==> config.mk <==
export PLATFORM = ihp-sg13g2
export DESIGN_NAME = lsu_dtcm_master
export DESIGN_NICKNAME = d
export VERILOG_FILES = /design/src/rtl/lsu_dtcm_master.sv
export SDC_FILE = /design/constraint.sdc
export NUM_CORES = 1
export LEC_CHECK = 0
export BUFFER_PORTS_ARGS = -buffer_cell sg13g2_buf_2
export CAP_MARGIN = 20
export CELL_PAD_IN_SITES_DETAIL_PLACEMENT = 0
export CELL_PAD_IN_SITES_GLOBAL_PLACEMENT = 1
export CORE_MARGIN = 24
export CORE_UTILIZATION = 40
export DETAILED_ROUTE_END_ITERATION = 10
export PLACE_DENSITY = 0.93
export SLEW_MARGIN = 30
export SYNTH_ARGS = -nofsm -noshare
export SYNTH_HDL_FRONTEND = slang
export SYNTH_SLANG_ARGS = --single-unit
==> constraint.sdc <==
create_clock -name clk -period 1.26 [get_ports clk]
set_clock_uncertainty 0.05 [all_clocks]
set_input_delay 0.063 -clock clk [delete_from_list [all_inputs] [get_ports clk]]
set_output_delay 0.063 -clock clk [all_outputs]
set_load 0.01 [all_outputs]
==> src/rtl/lsu_dtcm_master.sv <==
// Single-outstanding load/store unit master for the DTCM: aligns and replicates
// store lanes, extracts and extends load data, and flags misaligned accesses.
module lsu_dtcm_master #(
  parameter int unsigned AW = 32,
  parameter int unsigned DW = 32
) (
  input  logic              clk,
  input  logic              rst,
  // AGU request
  input  logic              agu_req_valid,
  output logic              agu_req_ready,
  input  logic              agu_req_load,
  input  logic [1:0]        agu_req_size,
  input  logic              agu_req_usign,
  input  logic [AW-1:0]     agu_req_addr,
  input  logic [DW-1:0]     agu_req_wdata,
  input  logic [4:0]        agu_req_rd,
  // write-back
  output logic              lsu_wb_valid,
  input  logic              lsu_wb_ready,
  output logic [DW-1:0]     lsu_wb_data,
  output logic [4:0]        lsu_wb_rd,
  output logic              lsu_wb_err,
  // DTCM command
  output logic              lsu2dtcm_cmd_valid,
  input  logic              lsu2dtcm_cmd_ready,
  output logic              lsu2dtcm_cmd_read,
  output logic [AW-1:0]     lsu2dtcm_cmd_addr,
  output logic [DW-1:0]     lsu2dtcm_cmd_wdata,
  output logic [DW/8-1:0]   lsu2dtcm_cmd_wmask,
  // DTCM response
  input  logic              lsu2dtcm_rsp_valid,
  output logic              lsu2dtcm_rsp_ready,
  input  logic [DW-1:0]     lsu2dtcm_rsp_rdata,
  output logic              lsu_busy
);

  localparam int unsigned MW = DW / 8;

  typedef enum logic [1:0] {S_IDLE, S_CMD, S_RSP, S_WB} state_e;

  state_e          state_q, state_d;

  logic            req_load_q, req_load_d;
  logic [1:0]      req_size_q, req_size_d;
  logic            req_usign_q, req_usign_d;
  logic [1:0]      req_off_q, req_off_d;
  logic [4:0]      req_rd_q, req_rd_d;

  logic            cmd_read_q, cmd_read_d;
  logic [AW-1:0]   cmd_addr_q, cmd_addr_d;
  logic [DW-1:0]   cmd_wdata_q, cmd_wdata_d;
  logic [MW-1:0]   cmd_wmask_q, cmd_wmask_d;

  logic [DW-1:0]   wb_data_q, wb_data_d;
  logic            wb_err_q, wb_err_d;

  logic            ready_q, cmd_valid_q, rsp_ready_q, wb_valid_q, busy_q;

  logic            accept_c;
  logic            misaligned_c;
  logic [DW-1:0]   st_wdata_c;
  logic [MW-1:0]   st_wmask_c;
  logic [15:0]     lane_c;
  logic [DW-1:0]   load_data_c;

  // ready_q is low during the reset cycle, so it gates acceptance instead of the state
  assign accept_c     = agu_req_valid & ready_q;
  assign misaligned_c = ((agu_req_size == 2'b01) & agu_req_addr[0]) |
                        (agu_req_size[1] & (agu_req_addr[1:0] != 2'b00));

  // Store lane replication/byte enables and load lane extraction
  always_comb begin
    st_wdata_c  = agu_req_wdata;
    st_wmask_c  = '1;
    case (agu_req_size)
      2'b00: begin
        st_wdata_c = {MW{agu_req_wdata[7:0]}};
        st_wmask_c = MW'(1) << agu_req_addr[1:0];
      end
      2'b01: begin
        st_wdata_c = {(DW/16){agu_req_wdata[15:0]}};
        st_wmask_c = MW'(3) << agu_req_addr[1:0];
      end
      default: begin
        st_wdata_c = agu_req_wdata;
        st_wmask_c = '1;
      end
    endcase

    lane_c      = 16'(lsu2dtcm_rsp_rdata >> {req_off_q, 3'b000});
    load_data_c = lsu2dtcm_rsp_rdata;
    case (req_size_q)
      2'b00:   load_data_c = {{(DW-8){~req_usign_q & lane_c[7]}}, lane_c[7:0]};
      2'b01:   load_data_c = {{(DW-16){~req_usign_q & lane_c[15]}}, lane_c[15:0]};
      default: load_data_c = lsu2dtcm_rsp_rdata;
    endcase
  end

  // Next-state and register-input logic
  always_comb begin
    state_d     = state_q;
    req_load_d  = req_load_q;
    req_size_d  = req_size_q;
    req_usign_d = req_usign_q;
    req_off_d   = req_off_q;
    req_rd_d    = req_rd_q;
    cmd_read_d  = cmd_read_q;
    cmd_addr_d  = cmd_addr_q;
    cmd_wdata_d = cmd_wdata_q;
    cmd_wmask_d = cmd_wmask_q;
    wb_data_d   = wb_data_q;
    wb_err_d    = wb_err_q;

    case (state_q)
      S_IDLE: begin
        if (accept_c) begin
          req_load_d  = agu_req_load;
          req_size_d  = agu_req_size;
          req_usign_d = agu_req_usign;
          req_off_d   = agu_req_addr[1:0];
          req_rd_d    = agu_req_rd;
          if (misaligned_c) begin
            wb_data_d = '0;
            wb_err_d  = 1'b1;
            state_d   = S_WB;
          end else begin
            cmd_read_d  = agu_req_load;
            cmd_addr_d  = {agu_req_addr[AW-1:2], 2'b00};
            cmd_wdata_d = st_wdata_c;
            cmd_wmask_d = agu_req_load ? '0 : st_wmask_c;
            state_d     = S_CMD;
          end
        end
      end
      S_CMD: begin
        if (lsu2dtcm_cmd_ready) state_d = S_RSP;
      end
      S_RSP: begin
        // write responses are awaited too, but carry no data
        if (lsu2dtcm_rsp_valid) begin
          wb_data_d = req_load_q ? load_data_c : '0;
          wb_err_d  = 1'b0;
          state_d   = S_WB;
        end
      end
      S_WB: begin
        if (lsu_wb_ready) state_d = S_IDLE;
      end
      default: state_d = S_IDLE;
    endcase
  end

  // State, datapath and handshake-output registers
  always_ff @(posedge clk) begin
    if (rst) begin
      state_q     <= S_IDLE;
      req_load_q  <= 1'b0;
      req_size_q  <= 2'b00;
      req_usign_q <= 1'b0;
      req_off_q   <= 2'b00;
      req_rd_q    <= 5'd0;
      cmd_read_q  <= 1'b0;
      cmd_addr_q  <= '0;
      cmd_wdata_q <= '0;
      cmd_wmask_q <= '0;
      wb_data_q   <= '0;
      wb_err_q    <= 1'b0;
      ready_q     <= 1'b0;
      cmd_valid_q <= 1'b0;
      rsp_ready_q <= 1'b0;
      wb_valid_q  <= 1'b0;
      busy_q      <= 1'b0;
    end else begin
      state_q     <= state_d;
      req_load_q  <= req_load_d;
      req_size_q  <= req_size_d;
      req_usign_q <= req_usign_d;
      req_off_q   <= req_off_d;
      req_rd_q    <= req_rd_d;
      cmd_read_q  <= cmd_read_d;
      cmd_addr_q  <= cmd_addr_d;
      cmd_wdata_q <= cmd_wdata_d;
      cmd_wmask_q <= cmd_wmask_d;
      wb_data_q   <= wb_data_d;
      wb_err_q    <= wb_err_d;
      ready_q     <= (state_d == S_IDLE);
      cmd_valid_q <= (state_d == S_CMD);
      rsp_ready_q <= (state_d == S_RSP);
      wb_valid_q  <= (state_d == S_WB);
      busy_q      <= (state_d != S_IDLE);
    end
  end

  assign agu_req_ready      = ready_q;
  assign lsu_wb_valid       = wb_valid_q;
  assign lsu_wb_data        = wb_data_q;
  assign lsu_wb_rd          = req_rd_q;
  assign lsu_wb_err         = wb_err_q;
  assign lsu2dtcm_cmd_valid = cmd_valid_q;
  assign lsu2dtcm_cmd_read  = cmd_read_q;
  assign lsu2dtcm_cmd_addr  = cmd_addr_q;
  assign lsu2dtcm_cmd_wdata = cmd_wdata_q;
  assign lsu2dtcm_cmd_wmask = cmd_wmask_q;
  assign lsu2dtcm_rsp_ready = rsp_ready_q;
  assign lsu_busy           = busy_q;

endmodule

After elaboration in Yosys (flattened, before gate mapping):

Index checks and enable logic that the tools add are counted.
Widths: inputs -> output; s select.

* equal/unequal tests: 11
* shift operators: 3
* multipliers: 0
* div/mod/pow operators: 0
* bitwise operators: 8
* magnitude comparators: 0
* mux-type cells: 19
* reduce and logical (&&, ||, !) cells: 10
* add/sub/neg operators: 0

Operators with widths (count)
* $pmux 32 s2: 3
* $mux 32: 4
* $shr 32x5->16: 1
* $mux 2: 5
* $eq 2x1->1 const B: 4
* $eq 2x2->1 const B: 4
* $logic_not 2->1: 4
* $pmux 2 s4: 1
* $pmux 4 s2: 1
* $ne 2x2->1 const B: 3
* $reduce_bool 2->1: 3
* $and 1x1->1: 5
* $mux 4: 1
* $reduce_and 4->1: 1
* $shl 1x2->4 const A: 1
* $shl 2x2->4 const A: 1
* $mux 1: 3
* $reduce_and 3->1: 1
* $not 1->1: 2
* $pmux 1 s2: 1
* $reduce_and 2->1: 1
* $or 1x1->1: 1

* latch bits: 0
* output and inout bits: 112
* logic and storage cells: 68
* input bits: 111
* memory bits (read-only): 0
* RAM bits: 0
* memories: 0
* bits in registers: 118

Logic depth before layout (Yosys ltp):

* word-level depth: 7
* gate-level depth with buffers: 8
* gate-level depth less buffers: 4

Least setup slack after synthesis:

OpenSTA, ideal clock, no wires.

* path kind: reg-to-reg
* start point: reg req_off_q[0]
* end point: reg wb_data_q[16] (netlist: lsu_wb_data[16])
* data arrival time: 0.901 ns
* period minus slack after synthesis: 1.076 ns
* setup slack: 0.184 ns
* required time: 1.085 ns
* cell stages (with the launch flop): 8
* setup time: 0.125 ns
* buffers on the path: 3
* cell sequence: dfrbpq_1 > buf_4 > mux2_1 > a221oi_1 > nand3b_1 > buf_4 > buf_8 > nand3_1

* cells in the longest elaborated chain, start to end: 6
* elaborated cells between the ends (all ways): 7
* classes of those cells: shift: 1; mux: 4; bitwise: 2

RTL lines
* start: declaration: RTL line 47 `logic [1:0] req_off_q, req_off_d;`
* start signal: assignment: RTL line 179 `req_off_q <= req_off_d;`
* $shr 32x5->16 *: RTL line 91 `lane_c = 16'(lsu2dtcm_rsp_rdata >> {req_off_q, 3'b000});`
* $and 1x1->1, on equally long branches: RTL line 95, 94
* $pmux 32 s2 *: RTL line 93 `case (req_size_q)`
* $mux 32 *: RTL line 142 `wb_data_d = req_load_q ? load_data_c : '0;`
* $mux 32 *: RTL line 141 `if (lsu2dtcm_rsp_valid) begin`
* $pmux 32 s2 *: RTL line 115 `case (state_q)`
* end signal: assignment: RTL line 185 `wb_data_q <= wb_data_d;`
* end: declaration: RTL line 55 `logic [DW-1:0] wb_data_q, wb_data_d;`

Every way passes the cells marked *; elsewhere a longest branch is shown, timed or not. The select of a mux whose other input is x is not followed.
A chain may end at the register's enable or synchronous reset.

Worst setup path in the final report:

* start point: in agu_req_addr[0]
* end point: reg cmd_addr_q[26] (netlist: lsu2dtcm_cmd_addr[26])

* cells in the longest elaborated chain, start to end: 5
* elaborated cells between the ends (all ways): 6
* classes of those cells: bitwise: 4; reduce/logical: 2

RTL lines
* start: declaration: RTL line 15 `input logic [AW-1:0] agu_req_addr,`
* $reduce_bool 2->1: RTL line 70 `(agu_req_size[1] & (agu_req_addr[1:0] != 2'b00));`
* $and 1x1->1: RTL line 70
* $or 1x1->1 *: RTL line 69 `assign misaligned_c = ((agu_req_size == 2'b01) & agu_req_addr[0]) |`
* $not 1->1 (no line) *
* $reduce_and 3->1 (no line) *
* end signal: assignment: RTL line 182 `cmd_addr_q <= cmd_addr_d;`
* end: declaration: RTL line 51 `logic [AW-1:0] cmd_addr_q, cmd_addr_d;`

Every way passes the cells marked *; elsewhere a longest branch is shown, timed or not.

==> reports/results.tsv <==
stage	metric	value	unit
timing	drv_fanout	1	
timing	relSlewSlack	89.7	%
place	finalWeightedCongestion	0.565	
worst_setup_path	ff2ff_path_depth	5	
logic_synthesis	synth_seq_cells	118	
place	hpwl	24.5	mm
final_layout	final_cells	1209	
job	cap_violations	0	
routing	firstDrtPassIters	5	
floorplan	ioPinCount	223	
floorplan	taps	0	
routing	drtIter0Drc	398	
place	post_dp_cell_area	14200	sq um
timing	fin_crit_sh	93.4	%
logic_synthesis	ys_seq_area_share	51.6	%
floorplan	start_util	41.2	%
routing	wire_per_inst	28.5	microns
timing	setup_viol	0	
timing	fmax	850	MHz
timing	tightest_slew	258	ps
worst_setup_path	worst-path-buf-inv	4	
timing	hold_viol	0	
power_and_ir_drop	power_density	679	nW/um^2
clocking	cts.path.max_buffers	3	
floorplan	fp.dieH	215	microns
logic_synthesis	syn_inst	674	
clocking	clk_latency	360	ps
floorplan	die-area	46400	sq um
status	status	finished, violations left	
worst_setup_path	worst-path-stages	8	
final_layout	final_common_cell	buf_2	
final_layout	design_area	17600	sq um
worst_setup_path	cp_data_required_time	1430	ps
clocking	clk_pin_slew_worst_paths	20	ps
worst_setup_path	end_kind	flip-flop	
floorplan	core_area	27200	sq um
final_layout	nets	1312	
logic_synthesis	yosysWarningCount	1	
floorplan	die_x	215	microns
logic_synthesis	syn_area	11200	sq um
timing	fin_crit	1180	ps
grt	antenna_found_initial	0	
floorplan	rows	43	
worst_setup_path	path_max_fanout	8	
power_and_ir_drop	max-vdd-ir-drop	20.9	mV
final_layout	area_growth	56.8	%
worst_setup_path	start_kind	input port	
worst_setup_path	cp_top_family	buffers and inverters	
final_layout	drive_gt1_share	25.6	%
clocking	cts_num_sinks	118	
final_layout	final_cell_mix	buf_2 (243), nand2_1 (145), tiehi (118)	
routing	vias_per_cell	5.43	
grt	grt_pass1_vias	6775	
power_and_ir_drop	leakagePower	0.747	uW
worst_setup_path	crit_chain	dlygate4sd3_1 -> buf_2 -> o21ai_1 -> and4_2 -> buf_4 -> buf_4 -> nand2_1 -> a21oi_1	
min_path	hp-class	in2reg	
clocking	cts_inserted_buffers	49	
min_path	min_path_cells	5	
place	port_buffers	220	
clocking	clockRootBuffer	buf_8	
routing	vias	6567	
timing	final_max_slew_viol_count	0	
place	placed_cells	1040	
clocking	cts_tree	built	
worst_setup_path	cpMostUsedCell	buf_4	
logic_synthesis	syn_area_per_cell	16.6	sq um
clocking	htreeDepth	5	
grt	grt_pass1_wl	50.2	mm
grt	grt_use_total	9.86	%
routing	drc	0	
worst_setup_path	cp_data_arrival_time	1350	ps
grt	grt.overflow.total	0	
final_layout	fill_cells	1336	
status	violations	fanout limit	
routing	wirelength	34.4	mm
worst_setup_path	worstSetupPathType	in2reg	
grt	grt_max_degree	17	
routing	drt.antenna.violating_nets	0	
logic_synthesis	synth_cell_types	33	
final_layout	n_antenna_cell	0	
worst_setup_path	critPathMaxStageDelay	360	ps
worst_setup_path	cp_slowest_cell	dlygate4sd3_1	
-- metrics by stage --
| stage | worst slack [ps] | hold WS (ps) | TNS [ps] | utilization [%] | power [uW] |
|---|---|---|---|---|---|
| 2_1_floorplan | 184 | 119 | 0 | - | 5990 |
| 5_1_grt | -1.76 | 43.7 | -1.76 | 64.7 | 12300 |
| 3_3_place_gp | 34.3 | 183 | 0 | 52.1 | 6400 |
| 4_1_cts | 7.66 | 13.5 | 0 | 64.4 | 11900 |
| 6_report | 83.0 | 66.4 | 0 | 64.7 | 11900 |
| 3_5_place_dp | 10.8 | 188 | 0 | 52.1 | 6420 |
-- registers in the layout, summed over array words and instances, names as in the netlist, 2 cells and up --
register            count
lsu2dtcm_cmd_addr      30
lsu2dtcm_cmd_wdata     32
lsu2dtcm_cmd_wmask      4
lsu_wb_data            32
lsu_wb_rd               5
req_off_q               2
req_size_q              2
state_q                 2
-- path summary, 6_finish.rpt --
check             startpoint               endpoint  slack (ps)
min            agu_req_valid            req_usign_q          70
min reg2reg   lsu_wb_data[2]         lsu_wb_data[2]         240
max          agu_req_addr[0]  lsu2dtcm_cmd_addr[26]          80
max reg2reg       state_q[0]         lsu_wb_data[8]          90
-- where the power goes --
part	switching, uW	internal, uW	total (uW)
logic	613	662	1280
clock network	1520	3780	5290
registers	57.3	5300	5360
total	2190	9740	11900
-- Yosys cell counts --
cell | instances | area (sq um)
a21o_1 | 2 | 25.4
a221oi_1 | 14 | 203
o21ai_1 | 13 | 118
or4_1 | 2 | 29.0
nor3_1 | 16 | 145
nand4_1 | 2 | 21.8
buf_2 | 23 | 209
mux2_1 | 45 | 816
nor2b_1 | 8 | 72.6
and4_1 | 3 | 43.5
nor4_2 | 1 | 21.8
nor2_2 | 1 | 10.9
tiehi | 1 | 7.26
nand3b_1 | 15 | 191
tielo | 1 | 7.26
buf_4 | 10 | 145
a22oi_1 | 1 | 10.8
or2_1 | 4 | 36.3
nand3_1 | 61 | 553
inv_1 | 9 | 49.0
nor4_1 | 1 | 10.9
nand2_1 | 145 | 1050
a21oi_1 | 75 | 680
nor2_1 | 41 | 298
mux4_1 | 2 | 76.2
and2_1 | 8 | 72.6
buf_8 | 4 | 94.3
or3_1 | 2 | 25.4
nor3_2 | 2 | 32.7
buf_1 | 25 | 181
nand2b_1 | 18 | 163
dfrbpq_1 | 118 | 5780
xnor2_1 | 1 | 14.5
-- worst register-to-register path: stages, from the launching register on --
cell,delay (ps)
dfrbpq_1,190
nand3b_1,180
buf_1,180
nor3_2,220
nand3b_1,150
nand3_1,70
-- area by class of cell --
class | count | area [sq um] | area share [%]
Clock inverter | 10 | 54.4 | 0.310
Inverter | 9 | 49.0 | 0.279
Multi-Input combinational cell | 483 | 4730 | 26.9
Sequential cell | 118 | 5780 | 32.9
Timing Repair Buffer | 420 | 4570 | 26.0
Tie cell | 120 | 871 | 4.96
Clock buffer | 49 | 1500 | 8.56
-- metal layers --
layer | GRT usage [%] | wire [microns] | vias to the layer above
Metal1 | - | - | 3334
Metal2 | 25.4 | 18300 | 3012
Metal3 | 14.5 | 14200 | 219
Metal4 | 0.905 | 1830 | 2
Metal5 | 0 | 35 | -
-- kinds of logic (layout without fill, tap and decap cells) --
logic type,count (synthesis),in the layout,synth area share (%)
AND/OR/NAND/NOR,330,330,24.8
flip-flops,118,118,51.6
AO/OA/AOI/OAI,105,105,9.27
buffers and inverters,71,488,6.06
multiplexers,47,47,7.97
other,2,120,0.130
XOR/XNOR,1,1,0.130
-- what timing repair did --
action / 4_1_cts / 5_1_grt
hold buffers: 108 / 1
gates resized for setup: 1 / 24
endpoints found under the hold margin: 116 / 1
setup endpoints to repair: 3 / 83
pin swaps: 1 / 0
setup buffers: 1 / 0
(Power assumes the default switching activity.)
